**src/rtl/pipelined_addsub_acc_pkg.sv**
```systemverilog
// Shared definitions for the pipelined add/subtract/accumulate unit:
// operation encoding, the op type and the default datapath width.
package pipelined_addsub_acc_pkg;

    localparam int unsigned DEFAULT_WIDTH = 16;

    typedef logic [1:0] op_t;

    localparam op_t OP_ADD = 2'b00;
    localparam op_t OP_SUB = 2'b01;
    localparam op_t OP_ACC = 2'b10;
    localparam op_t OP_CLR = 2'b11;

endpackage

```
**src/rtl/pipelined_addsub_acc_if.sv**
```systemverilog
// Operand/result handshake bundle for pipelined_addsub_acc.
//   in_valid/in_ready   : operand beat handshake (d_a, d_b, cin, op)
//   out_valid/out_ready : result beat handshake (sum, cout, ovf)
// master = producer/consumer side, slave = the arithmetic unit.
interface pipelined_addsub_acc_if
    import pipelined_addsub_acc_pkg::*;
#(
    parameter int unsigned WIDTH = DEFAULT_WIDTH
) ();

    logic             in_valid;
    logic             in_ready;
    logic [WIDTH-1:0] d_a;
    logic [WIDTH-1:0] d_b;
    logic             cin;
    op_t              op;
    logic             out_valid;
    logic             out_ready;
    logic [WIDTH-1:0] sum;
    logic             cout;
    logic             ovf;

    modport master (
        output in_valid, d_a, d_b, cin, op, out_ready,
        input  in_ready, out_valid, sum, cout, ovf
    );

    modport slave (
        input  in_valid, d_a, d_b, cin, op, out_ready,
        output in_ready, out_valid, sum, cout, ovf
    );

endinterface

```
**src/rtl/pipelined_addsub_acc_dff_nbit.sv**
```systemverilog
// WIDTH-bit register with load enable and synchronous active-low reset.
//   clk  : clock          rstn : sync reset, clears q
//   en   : load enable    d/q  : data in / registered data out
module dff_nbit
    import pipelined_addsub_acc_pkg::*;
#(
    parameter int unsigned WIDTH = DEFAULT_WIDTH
) (
    input  logic             clk,
    input  logic             rstn,
    input  logic             en,
    input  logic [WIDTH-1:0] d,
    output logic [WIDTH-1:0] q
);

    always_ff @(posedge clk) begin
        if (!rstn) begin
            q <= '0;
        end else if (en) begin
            q <= d;
        end
    end

endmodule

```
**src/rtl/pipelined_addsub_acc.sv**
```systemverilog
// Two-stage pipelined add/subtract/accumulate unit with valid/ready on both
// sides, signed-overflow flag and an internal read-and-clear accumulator.
//   clk  : clock, rising edge
//   rstn : synchronous active-low reset, drops all in-flight beats and acc
//   bus  : slave side of the operand/result handshake bundle
// S1 captures an operand beat; S2 computes from S1 and acc and holds the
// result until the consumer takes it. At most two beats are buffered.
module pipelined_addsub_acc
    import pipelined_addsub_acc_pkg::*;
#(
    parameter int unsigned WIDTH = DEFAULT_WIDTH
) (
    input  logic                 clk,
    input  logic                 rstn,
    pipelined_addsub_acc_if.slave bus
);

    localparam int unsigned S1_W  = 2 * WIDTH + 3;
    localparam int unsigned S2_W  = WIDTH + 2;
    localparam int unsigned SUM_W = WIDTH + 1;

    logic             s1_valid;
    logic             out_valid_q;
    logic             s2_ready_c;
    logic             s2_load_c;
    logic             in_fire_c;
    logic             acc_load_c;

    logic [S1_W-1:0]  s1_d;
    logic [S1_W-1:0]  s1_q;
    logic [WIDTH-1:0] s1_a;
    logic [WIDTH-1:0] s1_b;
    logic             s1_cin;
    op_t              s1_op;

    logic [WIDTH-1:0] acc_q;
    logic [WIDTH-1:0] acc_d_c;

    logic [WIDTH-1:0] x_c;
    logic [WIDTH-1:0] y_c;
    logic             c_c;
    logic [SUM_W-1:0] full_c;
    logic [WIDTH-1:0] res_sum_c;
    logic             res_cout_c;
    logic             res_ovf_c;

    logic [S2_W-1:0]  s2_d;
    logic [S2_W-1:0]  s2_q;

    // Handshake: S1 may refill in the same cycle it advances into S2.
    assign s2_ready_c   = !out_valid_q || bus.out_ready;
    assign s2_load_c    = s1_valid && s2_ready_c;
    assign bus.in_ready = !s1_valid || s2_ready_c;
    assign in_fire_c    = bus.in_valid && bus.in_ready;

    // Stage 1 operand register.
    assign s1_d = {bus.d_a, bus.d_b, bus.cin, bus.op};

    dff_nbit #(.WIDTH(S1_W)) u_s1_reg (
        .clk  (clk),
        .rstn (rstn),
        .en   (in_fire_c),
        .d    (s1_d),
        .q    (s1_q)
    );

    assign {s1_a, s1_b, s1_cin, s1_op} = s1_q;

    // Stage 1 occupancy.
    always_ff @(posedge clk) begin
        if (!rstn) begin
            s1_valid <= 1'b0;
        end else if (in_fire_c) begin
            s1_valid <= 1'b1;
        end else if (s2_load_c) begin
            s1_valid <= 1'b0;
        end
    end

    // Stage 2 occupancy.
    always_ff @(posedge clk) begin
        if (!rstn) begin
            out_valid_q <= 1'b0;
        end else if (s2_load_c) begin
            out_valid_q <= 1'b1;
        end else if (bus.out_ready) begin
            out_valid_q <= 1'b0;
        end
    end

    // Operand steering and adder. SUB feeds ~b with carry 1, so the
    // same-sign overflow test on the adder inputs covers every op.
    always_comb begin
        x_c = s1_a;
        y_c = s1_b;
        c_c = s1_cin;
        case (s1_op)
            OP_SUB: begin
                y_c = ~s1_b;
                c_c = 1'b1;
            end
            OP_ACC: begin
                x_c = acc_q;
                y_c = s1_a;
            end
            default: begin
            end
        endcase

        full_c     = {1'b0, x_c} + {1'b0, y_c} + SUM_W'(c_c);
        res_sum_c  = full_c[WIDTH-1:0];
        res_cout_c = full_c[WIDTH];
        res_ovf_c  = (x_c[WIDTH-1] == y_c[WIDTH-1]) &&
                     (res_sum_c[WIDTH-1] != x_c[WIDTH-1]);

        if (s1_op == OP_CLR) begin
            res_sum_c  = acc_q;
            res_cout_c = 1'b0;
            res_ovf_c  = 1'b0;
        end
    end

    // Accumulator moves only when an ACC/CLR beat actually enters S2.
    assign acc_load_c = s2_load_c && ((s1_op == OP_ACC) || (s1_op == OP_CLR));
    assign acc_d_c    = (s1_op == OP_CLR) ? '0 : res_sum_c;

    dff_nbit #(.WIDTH(WIDTH)) u_acc_reg (
        .clk  (clk),
        .rstn (rstn),
        .en   (acc_load_c),
        .d    (acc_d_c),
        .q    (acc_q)
    );

    // Stage 2 result register.
    assign s2_d = {res_sum_c, res_cout_c, res_ovf_c};

    dff_nbit #(.WIDTH(S2_W)) u_s2_reg (
        .clk  (clk),
        .rstn (rstn),
        .en   (s2_load_c),
        .d    (s2_d),
        .q    (s2_q)
    );

    assign {bus.sum, bus.cout, bus.ovf} = s2_q;
    assign bus.out_valid                = out_valid_q;

endmodule
```
**src/flat_wrapper.sv**
```systemverilog
// flat-port wrapper written by rule: the top's interface ports become plain ports
module pipelined_addsub_acc_flat import pipelined_addsub_acc_pkg::*;
#(
    parameter int unsigned WIDTH = DEFAULT_WIDTH
)
  (clk, rstn, bus_in_valid, bus_d_a, bus_d_b, bus_cin, bus_op, bus_out_ready, bus_in_ready, bus_out_valid, bus_sum, bus_cout, bus_ovf);
  pipelined_addsub_acc_if #(.WIDTH(WIDTH)) bus_i ();
  input  logic clk;
  input  logic rstn;
  input wire logic [$bits(bus_i.in_valid)-1:0] bus_in_valid;
  input wire logic [$bits(bus_i.d_a)-1:0] bus_d_a;
  input wire logic [$bits(bus_i.d_b)-1:0] bus_d_b;
  input wire logic [$bits(bus_i.cin)-1:0] bus_cin;
  input wire logic [$bits(bus_i.op)-1:0] bus_op;
  input wire logic [$bits(bus_i.out_ready)-1:0] bus_out_ready;
  output wire logic [$bits(bus_i.in_ready)-1:0] bus_in_ready;
  output wire logic [$bits(bus_i.out_valid)-1:0] bus_out_valid;
  output wire logic [$bits(bus_i.sum)-1:0] bus_sum;
  output wire logic [$bits(bus_i.cout)-1:0] bus_cout;
  output wire logic [$bits(bus_i.ovf)-1:0] bus_ovf;
  assign bus_i.in_valid = bus_in_valid;
  assign bus_i.d_a = bus_d_a;
  assign bus_i.d_b = bus_d_b;
  assign bus_i.cin = bus_cin;
  assign bus_i.op = bus_op;
  assign bus_i.out_ready = bus_out_ready;
  assign bus_in_ready = bus_i.in_ready;
  assign bus_out_valid = bus_i.out_valid;
  assign bus_sum = bus_i.sum;
  assign bus_cout = bus_i.cout;
  assign bus_ovf = bus_i.ovf;
  pipelined_addsub_acc #(.WIDTH(WIDTH)) u_core (.clk(clk), .rstn(rstn), .bus(bus_i));
endmodule
```
**config.mk**
```make
export PLATFORM = asap7
export DESIGN_NAME = pipelined_addsub_acc_flat
export DESIGN_NICKNAME = d
export VERILOG_FILES = /design/src/rtl/pipelined_addsub_acc_pkg.sv /design/src/rtl/pipelined_addsub_acc_if.sv /design/src/rtl/pipelined_addsub_acc_dff_nbit.sv /design/src/rtl/pipelined_addsub_acc.sv /design/src/flat_wrapper.sv
export SDC_FILE = /design/constraint.sdc
export NUM_CORES = 1
export LEC_CHECK = 0
export ABC_CLOCK_PERIOD_IN_PS = 646
export BUFFER_PORTS_ARGS = -buffer_cell BUFx4_ASAP7_75t_R
export CORE_MARGIN = 1
export CORE_UTILIZATION = 47
export CORNER = TC
export DETAILED_ROUTE_END_ITERATION = 6
export GPL_TIMING_DRIVEN = 0
export PLACE_DENSITY = 0.68
export SLEW_MARGIN = 20
export SYNTH_ARGS = -nofsm -noshare
export SYNTH_HDL_FRONTEND = slang
export SYNTH_HIERARCHICAL = 1
export SYNTH_MINIMUM_KEEP_SIZE = 0
export SYNTH_SLANG_ARGS = --single-unit
```
**constraint.sdc**
```tcl
# times in ps, capacitances in fF
create_clock -name clk -period 646 [get_ports clk]
set_input_delay 96.9 -clock clk [delete_from_list [all_inputs] [get_ports clk]]
set_output_delay 96.9 -clock clk [all_outputs]
set_load 2 [all_outputs]
```
==> impl_metrics.csv, run 1 <==
group,metric,value,unit
status,status,"completed",
floorplan,die-area,218.4,um^2
layout,final_util,53.71,%
clock_network,root_buffer,"BUFx4",
worst_setup_path,crit_arrival,676,ps
power,finalPower,0.3457,mW
routing,final_antenna_net_count,0,
floorplan,ios,59,
routing,dr_wl_m3,619,um
routing,drc_errors,0,
synth,synth_ff_type,"DFFHQNx1",
routing,dr.pass1.iters,4,
worst_setup_path,cp.required,696,ps
routing,wl_per_cell,1.601,um
routing,wl_m4,102,um
layout,layout.nets,758,
placement,dp_hpwl,1124,um
sta,worst_pin_slew,77.40,ps
floorplan,die_y,14.78,um
sta,skew,3.894,ps
clock_network,cts.sinks,71,
sta,fin_hold_ws,64.80,ps
power,p_leak,87.40,nW
sta,fmax,1596,MHz
clock_network,cts.path.max_buffers,2,
global_routing,grt_pass1_wl,2159,um
sta,setup_tns,0,ps
worst_setup_path,cp_top_family,"compound AO/OA/AOI/OAI gates",
worst_setup_path,criticalPathCategory,"register to register",
synth,synthCells,649,
worst_setup_path,crit_fanout,10,
synth,synth.largest_area_cell,"DFFHQNx1",
worst_setup_path,path_cells,"INVx1 -> BUFx3 -> BUFx3 -> XOR2x2 -> AND2x2 -> AO21x1 -> FAx1 -> INVx1 -> FAx1 -> INVx1 -> AO22x1 -> OA22x2 -> MAJx2 -> AO31x2 -> AO21x1 -> AO21x1 -> XOR2x2 -> AND2x2 -> AND2x2 -> OA21x2",
sta,setup_violations,0,
power,vdd_drop_max,1028,uV
synth,synth-seq-area-share,26.98,%
floorplan,rows,47,
placement,placed_cell_area,85.41,um^2
sta,grt_setup_unrepaired,"false",
clock_network,numCtsBuffers,9,
layout,drive_gt1_share,51.81,%
clock_network,clock_latency,62,ps
placement,io_buffers,58,
sta,slew_headroom,75.81,%
clock_network,cts_setup_buffers,0,
worst_setup_path,slowest_stage,"DFFHQNx1",
sta,post-route-period-util,97.01,%
layout,fin_area,86.85,um^2
synth,ys_warn_count,36,
global_routing,grt-ovfl-total,0,
layout,fill_cells,922,
floorplan,fp.dieW,14.78,um
global_routing,grt_pass1_vias,4763,
layout,final-instance-count-excl-fill,814,
run,cap_viol_max_count,0,
synth,synth_top_area_share,26.98,%
placement,place_ws,-11.20,ps
routing,first_iter_violations,80,
synth,async_reset_ff_share,0,%
synth,ys_types,35,
clock_network,cts.clk_slew.worst_paths,21,ps
worst_setup_path,critPathMaxStageDelay,58,ps
floorplan,start_util,47.46,%
clock_network,cts_hold_buf,0,
sta,finalCriticalPeriod,626.7,ps
layout,syn_to_final_growth,13.17,%
placement,dp.cells,801,
worst_setup_path,cp_num_buf_inv,5,
routing,wl_m2,554,um
sta,hold_violations,0,
synth,synth_top_cells_by_area,"DFFHQNx1 27%, AND2x2 12%, OA21x2 10%, NOR2x1 9.1%, INVx1 4.8%",
power,powerDensity,3980,nW/um^2
synth,synth_area_per_cell,0.1183,um^2
sta,fin_ws,19.34,ps
placement,gp_congestion,0.5688,
routing,vias_per_cell,6.042,
clock_network,cts_max_level,3,
global_routing,grt_max_degree,20,
synth,ys_ff_latch,71,
floorplan,core,161.7,um^2
clock_network,cts_tree,"done",
routing,dr_total_vias,4918,
hold_path,hold_path.class,"input pin to register",
layout,antenna_cells,0,
routing,routed_wirelength,1303,um
global_routing,grt_util_all_layers,7.741,%
sta,drv_slew,0,
worst_setup_path,endpoint_kind,"register",
worst_setup_path,start_kind,"register",
synth,netlist_area,76.75,um^2
synth,synth_nets,690,
==> state kept, by name, indices dropped and copies added (netlist names) <==
name and cells:
u_core/u_s1_reg/q 35, u_core/u_acc_reg/q 16, u_core/bus.out_valid 1, u_core/u_s2_reg/q 18, u_core/s1_valid 1
==> where the power goes <==
| part | internal (mW) | switching, mW | total (mW) |
|---|---|---|---|
| combinational | 0.0684 | 0.0525 | 0.121 |
| clock | 0.0401 | 0.0415 | 0.0816 |
| sequential | 0.138 | 0.00475 | 0.143 |
==> cells by family (layout without fill, tap and decap cells) <==
group | count (synthesis) | in the layout | synth area share, %
XOR/XNOR | 39 | 39 | 8.283
adder cells (fa/ha/maj) | 9 | 9 | 1.729
AND/OR/NAND/NOR | 245 | 245 | 28.65
flip-flops | 71 | 71 | 26.98
buffers and inverters | 121 | 192 | 10.75
AO/OA/AOI/OAI | 164 | 164 | 23.61
==> final timing paths <==
path / start / endpoint / slack (ps) / cells past startpoint
min reg2reg: u_core/u_s2_reg/q[3] / u_core/u_s2_reg/q[3] / 72 / 2
max reg2reg: u_core/u_s1_reg/q[0] / u_core/u_acc_reg/q[10] / 19 / 20
max: u_core/u_s1_reg/q[0] / u_core/u_acc_reg/q[10] / 19 / 20
min: bus_in_valid / u_core/s1_valid / 65 / 2
==> per-layer routing <==
layer / GRT usage [%] / vias to the layer above / part of all wire, %
M5: 2.210 / 0 / 2.1
M3: 15.46 / 187 / 48
M6: 0 / 0 / 0
M4: 2.621 / 30 / 7.8
M7: 0 / - / 0
M1: - / 2189 / -
M2: 17.37 / 2512 / 43
==> cell usage after synthesis (10+ instances only) <==
master	n
AND3x1	16
AND2x2	104
NAND2x1	10
NOR2x1	80
BUFx2	14
XNOR2x2	13
OA211x2	11
OR2x2	13
XOR2x2	19
AOI21x1	11
DFFHQNx1	71
AO21x1	40
INVx1	84
OA21x2	78
BUFx6f	12
==> layout by cell type, fill, tap and decap left out, types with 3 or more instances in the layout <==
master and instances:
BUFx2 14, AO31x2 3, OR2x2 13, AND2x2 104
NAND2x1 10, XOR2x1 4, AND4x1 6, BUFx6f 12
DFFHQNx1 71, XOR2x2 19, OA211x2 11, BUFx3 6
XNOR2x2 13, AND3x1 16, AO21x2 3, AOI21x1 11
XNOR2x1 3, INVx1 84, AOI211x1 7, OR3x1 8
BUFx12f 5, NOR2x1 80, AO21x1 40, OA21x2 78
MAJx2 7, AND2x4 8, BUFx4 67
==> final cells by class <==
class | count | area (um^2) | area share (%)
Timing Repair Buffer | 58 | 5.919 | 6.816
Tap cell | 94 | 2.741 | 3.156
Clock buffer | 14 | 1.502 | 1.729
Inverter | 85 | 3.732 | 4.297
Buffer | 35 | 4.461 | 5.137
Multi-Input combinational cell | 457 | 47.79 | 55.03
Sequential cell | 71 | 20.70 | 23.84
==> worst register-to-register path: stages, from the launching register on <==
cell and delay, ps:
DFFHQNx1 58, INVx1 36, BUFx3 40, BUFx3 35
XOR2x2 33, AND2x2 19, AO21x1 26, FAx1 32
INVx1 24, FAx1 36, INVx1 19, AO22x1 28
OA22x2 27, MAJx2 33, AO31x2 26, AO21x1 26
AO21x1 24, XOR2x2 35, AND2x2 20, AND2x2 19
OA21x2 20
==> what timing repair did <==
action / in CTS / in global routing
endpoints found under the setup margin: 7 / 7
gates resized for setup: 0 / 1
pin swaps: 0 / 0
Note: power is estimated with default switching activity, not from simulation.
==> inputs of run 2 (changes only) <==
--- a/config.mk
+++ b/config.mk
@@ -5,6 +5,7 @@
 export SDC_FILE = /design/constraint.sdc
 export NUM_CORES = 1
 export LEC_CHECK = 0
+export ABC_AREA = 1
 export ABC_CLOCK_PERIOD_IN_PS = 646
 export BUFFER_PORTS_ARGS = -buffer_cell BUFx4_ASAP7_75t_R
 export CORE_MARGIN = 1
@@ -12,7 +13,7 @@
 export CORNER = TC
 export DETAILED_ROUTE_END_ITERATION = 6
 export GPL_TIMING_DRIVEN = 0
-export PLACE_DENSITY = 0.68
+export PLACE_DENSITY = 0.67
 export SLEW_MARGIN = 20
 export SYNTH_ARGS = -nofsm -noshare
 export SYNTH_HDL_FRONTEND = slang
==> impl_metrics.csv, run 2 <==
group,metric,value,unit
floorplan,die_y,16.35,um
clock_network,cts.sinks,71,
routing,dr.pass1.iters,3,
synth,ys_ff_latch,71,
hold_path,hold_path.class,"input pin to register",
clock_network,root_buffer,"BUFx4",
floorplan,fp.dieW,16.35,um
synth,synth_top_cells_by_area,"DFFHQNx1 21%, NOR2x2 17%, OAI21x1 16%, NOR2x1 8.0%, INVx1 7.0%",
sta,slew_headroom,65.66,%
clock_network,cts_tree,"done",
clock_network,cts_max_level,3,
global_routing,grt-ovfl-total,0,
placement,dp_hpwl,1354,um
layout,antenna_cells,0,
worst_setup_path,r2r_cells,18,
sta,setup_violations,0,
routing,routed_wirelength,1522,um
floorplan,ios,59,
power,powerDensity,4171,nW/um^2
clock_network,cts_resized,0,
floorplan,die-area,267.2,um^2
layout,final-instance-count-excl-fill,980,
worst_setup_path,criticalPathCategory,"register to register",
clock_network,cts.path.max_buffers,2,
global_routing,grt_pass1_wl,2622,um
worst_setup_path,rr_endpoint,"u_core/u_s2_reg/q[16]",
layout,reg_top3,"u_core/u_s1_reg/q (35), u_core/u_s2_reg/q (18), u_core/u_acc_reg/q (16)",
clock_network,clock_latency,64,ps
hold_path,hold_end,"u_core/u_s1_reg/q[4]",
routing,dr_total_vias,5839,
floorplan,rows,52,
power,p_leak,92.24,nW
placement,dp.cells,964,
worst_setup_path,cp.required,698,ps
global_routing,grt_max_degree,13,
synth,ys_types,30,
layout,final_common_cell,"INVx1",
layout,final_util,53.75,%
sta,drv_slew,0,
run,cap_viol_max_count,0,
synth,synthCells,802,
synth,synth_ff_type,"DFFHQNx1",
power,finalPower,0.4504,mW
hold_path,hold_start,"bus_d_b[1]",
hold_path,holdPathStages,3,
sta,grt_setup_unrepaired,"false",
synth,synth_nets,843,
sta,fmax,1907,MHz
global_routing,grt_util_all_layers,7.558,%
synth,netlist_area,96.72,um^2
routing,wl_per_cell,1.553,um
status,status,"completed",
sta,skew,4.178,ps
sta,finalCriticalPeriod,524.3,ps
clock_network,cts_hold_buf,0,
global_routing,grt_pass1_vias,5543,
routing,vias_per_cell,5.958,
clock_network,cts.clk_slew.worst_paths,24,ps
synth,async_reset_ff_share,0,%
synth,yosysMostFrequentCell,"INVx1",
worst_setup_path,endpoint_kind,"register",
layout,drive_gt1_share,29.57,%
routing,drc_errors,0,
placement,gp_congestion,0.5732,
synth,synth_area_per_cell,0.1206,um^2
layout,regMostFlops,"u_core/u_s1_reg/q",
clock_network,cts_setup_buffers,0,
sta,worst_pin_slew,109.9,ps
worst_setup_path,crit_arrival,576,ps
layout,largest_reg_flops,35,
routing,first_iter_violations,60,
routing,final_antenna_net_count,0,
sta,hold_violations,0,
worst_setup_path,start_kind,"register",
worst_setup_path,r2r_slack,122,ps
worst_setup_path,r2r-start,"u_core/u_s1_reg/q[1]",
synth,synth_commonest_cells,"155 x INVx1, 135 x OAI21x1, 114 x NOR2x2",
sta,post-route-period-util,81.16,%
layout,most-common-layout-cells,"155 x INVx1, 135 x OAI21x1, 114 x NOR2x2",
synth,synth.largest_area_cell,"DFFHQNx1",
synth,synth-seq-area-share,21.40,%
layout,layout.nets,912,
placement,io_buffers,58,
worst_setup_path,crit_fanout,10,
layout,syn_to_final_growth,11.65,%
clock_network,numCtsBuffers,9,
synth,synth_top_area_share,21.40,%
floorplan,start_util,48.14,%
floorplan,core,200.9,um^2
sta,setup_tns,0,ps
synth,ys_warn_count,36,
power,vdd_drop_max,1243,uV
[run 2: worst max path at each step]
| stage | start | to | cells after the start |
|---|---|---|---|
| global placement | u_core/u_s1_reg/q[0] | u_core/u_s2_reg/q[16] | 18 |
| CTS | u_core/u_s1_reg/q[0] | u_core/u_s2_reg/q[16] | 18 |
| global route | u_core/u_s1_reg/q[0] | u_core/u_s2_reg/q[16] | 18 |
| floorplan | u_core/u_s1_reg/q[0] | u_core/u_s2_reg/q[12] | 18 |
| detailed placement | u_core/u_s1_reg/q[1] | u_core/u_s2_reg/q[16] | 18 |
| finish | u_core/u_s1_reg/q[1] | u_core/u_s2_reg/q[16] | 18 |
[run 2: where the power goes]
group          leakage (nW)  internal, mW  total [mW]  switching (mW)
sequential             16.0         0.140       0.142         0.00233
clock                  3.17        0.0673       0.115          0.0479
combinational          73.1        0.0696       0.193           0.123
[run 2: cells by family after synthesis]
logic type                 synth area share, %
DFF                                      21.40
and+or+nand+nor                          38.47
xor gates and xnor gates                0.3316
buffers and inverters                    14.38
AOI/OAI and AO/OA                        24.99
adders and majority gates               0.4221
[run 2: final cells by class]
cell class,count,area (um^2)
Timing Repair Buffer,58,5.919
Sequential cell,71,20.70
Clock buffer,14,2.172
Clock inverter,2,0.1458
Buffer,37,5.788
Fill cell,1126,92.92
Tap cell,104,3.033
Inverter,166,8.121
Multi-Input combinational cell,528,62.11
[run 2: metal layers]
| metal | GRT usage, % | vias to the layer above | routed length (um) |
|---|---|---|---|
| M1 | - | 2606 | - |
| M2 | 18.64 | 3056 | 683 |
| M3 | 14.23 | 153 | 717 |
| M4 | 2.067 | 24 | 91 |
| M5 | 1.900 | 0 | 30 |
| M6 | 0 | 0 | 0 |
| M7 | 0 | - | 0 |
[run 2: through the flow]
stage	hold slack, ps	cell area, um^2	setup slack [ps]
finish	59.75	108.0	121.7
global route	55.43	108.0	97.63
CTS	57.24	108.0	115.9
detailed placement	66.08	105.7	115.7
global placement	65.63	105.7	117.5
floorplan	64.41	96.72	157.7
[run 2: worst max-delay path: stages, from the launching register on]
cell and delay (ps):
DFFHQNx1 53, INVx1 16, BUFx6f 28, XOR2x2 54, BUFx12f 30, INVx1 13
AO221x1 36, FAx1 24, INVx1 27, FAx1 27, INVx1 19, NAND3x1 23
AOI21x1 28, AOI21x1 34, OAI21x1 18, AND2x2 26, OAI21x1 18, NOR2x2 17
NOR2x2 11
==> inputs of run 3 (changes only) <==
--- a/config.mk
+++ b/config.mk
@@ -6,14 +6,14 @@
 export NUM_CORES = 1
 export LEC_CHECK = 0
 export ABC_AREA = 1
-export ABC_CLOCK_PERIOD_IN_PS = 646
+export ABC_CLOCK_PERIOD_IN_PS = 480
 export BUFFER_PORTS_ARGS = -buffer_cell BUFx4_ASAP7_75t_R
 export CORE_MARGIN = 1
 export CORE_UTILIZATION = 47
 export CORNER = TC
 export DETAILED_ROUTE_END_ITERATION = 6
 export GPL_TIMING_DRIVEN = 0
-export PLACE_DENSITY = 0.67
+export PLACE_DENSITY = 0.69
 export SLEW_MARGIN = 20
 export SYNTH_ARGS = -nofsm -noshare
 export SYNTH_HDL_FRONTEND = slang
==> constraint.sdc (replaced) <==
# times in ps, capacitances in fF
create_clock -name clk -period 480 [get_ports clk]
set_input_delay 72 -clock clk [delete_from_list [all_inputs] [get_ports clk]]
set_output_delay 72 -clock clk [all_outputs]
set_load 2 [all_outputs]
==> impl_metrics.csv, run 3 (synthesis gave the netlist of run 2 again) <==
group,metric,value,unit
status,status,"completed",
floorplan,rows,52,
routing,dr_total_vias,5938,
power,finalPower,0.6192,mW
worst_setup_path,endpoint_kind,"register",
floorplan,core,200.9,um^2
placement,gp_congestion,0.5643,
worst_setup_path,start_kind,"register",
power,powerDensity,5584,nW/um^2
routing,drc_errors,0,
hold_path,holdPathStages,3,
floorplan,start_util,48.14,%
worst_setup_path,cp.required,532,ps
floorplan,die-area,267.2,um^2
layout,final_common_cell,"INVx1",
power,share_comb_of_total_power,43.7,%
layout,largest_reg_flops,35,
layout,drive_gt1_share,32.23,%
clock_network,cts_tree,"done",
sta,post-route-period-util,96.94,%
layout,layout.nets,939,
worst_setup_path,r2r_slack,15,ps
clock_network,cts_hold_buf,0,
global_routing,grt_util_all_layers,7.694,%
worst_setup_path,path_cells,"INVx2 -> BUFx6f -> XOR2x2 -> INVx3 -> AO221x1 -> FAx1 -> INVx1 -> FAx1 -> INVx1 -> NAND3x1 -> AOI21x1 -> AOI21x1 -> OAI21x1 -> AND2x2 -> OAI21x1 -> NOR2x2 -> NOR2x2",
power,p_seq_share,30.9,%
worst_setup_path,rr_endpoint,"u_core/u_s2_reg/q[12]",
placement,dp_hpwl,1352,um
worst_setup_path,slowest_stage,"DFFHQNx1",
layout,syn_to_final_growth,14.65,%
sta,slew_headroom,79.82,%
hold_path,hold_path.class,"input pin to register",
clock_network,cts.path.max_buffers,2,
power,p_int,0.3823,mW
sta,skew,3.791,ps
routing,dr.pass1.iters,4,
sta,finalCriticalPeriod,465.3,ps
power,swShare,38.24,%
worst_setup_path,r2r_cells,17,
clock_network,clock_latency,64,ps
worst_setup_path,crit_fanout,6,
layout,regMostFlops,"u_core/u_s1_reg/q",
sta,fin_hold_ws,35.28,ps
routing,wl_m2,691,um
hold_path,hold_start,"bus_d_b[0]",
clock_network,root_buffer,"BUFx4",
power,p_leak,97.08,nW
global_routing,grt-ovfl-total,0,
power,p_sw,0.2368,mW
sta,fmax,2149,MHz
run,cap_viol_max_count,0,
worst_setup_path,crit_start,"u_core/u_s1_reg/q[1]",
routing,routed_wirelength,1567,um
power,vdd_drop_max,1544,uV
routing,first_iter_violations,70,
clock_network,cts_max_level,3,
global_routing,grt_pass1_wl,2648,um
routing,dr_wl_m3,756,um
floorplan,fp.dieW,16.35,um
sta,grt_setup_unrepaired,"true",
clock_network,cts.sinks,71,
floorplan,ios,59,
routing,wl_m4,93,um
layout,antenna_cells,0,
layout,most-common-layout-cells,"152 x INVx1, 135 x OAI21x1, 115 x NOR2x2",
worst_setup_path,criticalPathCategory,"register to register",
routing,wl_per_cell,1.556,um
worst_setup_path,r2r-start,"u_core/u_s1_reg/q[1]",
worst_setup_path,critPathMaxStageDelay,57,ps
placement,io_buffers,58,
layout,reg_top3,"u_core/u_s1_reg/q (35), u_core/u_s2_reg/q (18), u_core/u_acc_reg/q (16)",
power,p_clk_share,25.4,%
sta,drv_slew,0,
hold_path,hold_end,"u_core/u_s1_reg/q[3]",
routing,vias_per_cell,5.897,
routing,final_antenna_net_count,0,
sta,setup_violations,0,
floorplan,die_y,16.35,um
sta,hold_violations,0,
global_routing,grt_pass1_vias,5583,
worst_setup_path,crit_arrival,517,ps
sta,worst_pin_slew,64.57,ps
global_routing,grt_max_degree,15,
clock_network,cts.clk_slew.worst_paths,23,ps
clock_network,numCtsBuffers,9,
run 3: cell count changes in the layout (fill, tap and decap cells not counted), moves of 2 or more:
cell / delta
BUFx3: +26
BUFx10: -3
BUFx2: -3
BUFx4f: +3
BUFx6f: +3
INVx1: -3
INVx2: +2
run 3: worst max-delay path by stage:
stage                                        to  slack (ps)  cells after the start
final                     u_core/u_s2_reg/q[12]          15                     17
after floorplan           u_core/u_s2_reg/q[16]          -4                     18
after detailed placement  u_core/u_s2_reg/q[16]         -48                     18
after global routing      u_core/u_s2_reg/q[12]         -11                     17
after CTS                 u_core/u_s2_reg/q[16]         0.3                     17
after global placement    u_core/u_s2_reg/q[16]         -45                     18
run 3: power groups by stage:
stage               clock network (mW)  registers (mW)  logic (mW)
finish                           0.157           0.192       0.270
global route                     0.166           0.192       0.285
CTS                              0.161           0.192       0.266
detailed placement                   0           0.199       0.262
global placement                     0           0.199       0.261
floorplan                            0           0.198       0.226
run 3: final cells by class:
cell class | count | area [um^2]
fill | 1090 | 90.02
multi-input combinational | 528 | 62.29
sequential | 71 | 20.70
timing repair buffer | 88 | 8.704
inverter | 166 | 8.179
buffer | 34 | 5.613
tap | 104 | 3.033
clock buffer | 14 | 2.231
clock inverter | 2 | 0.1458
run 3: per-layer routing:
metal	vias to the layer above	share of wire, %	track usage [%]
M2	3088	44	18.61
M6	0	0	0
M3	167	48	15.01
M7	-	0	0
M5	0	1.7	1.517
M1	2659	-	-
M4	24	5.9	2.229
run 3: critical path: cells and delay by family, from the launching register on:
| kind | cells | cell delay, ps |
|---|---|---|
| fa+ha+maj | 2 | 52 |
| xor+xnor | 1 | 43 |
| buf+inv | 5 | 90 |
| flops | 1 | 57 |
| simple gates | 4 | 79 |
| compound gates | 5 | 128 |
run 3: metrics by stage:
step	setup TNS (ps)	setup slack, ps	std cells	util [%]	cell area (um^2)
2_1_floorplan	-16.44	-3.947	802	-	96.78
3_3_place_gp	-612.1	-45.25	964	52.63	105.7
3_5_place_dp	-684.9	-47.50	964	52.63	105.7
4_1_cts	0	0.3429	988	54.27	109.0
5_1_grt	-30.98	-11.18	1007	55.20	110.9
6_report	0	14.70	1007	55.20	110.9
run 3: timing repair:
| item | CTS | global route |
|---|---|---|
| endpoints found under the setup margin | 24 | 18 |
| setup buffers | 10 | 20 |
| pin swaps | 14 | 18 |
| gates resized for setup | 2 | 8 |
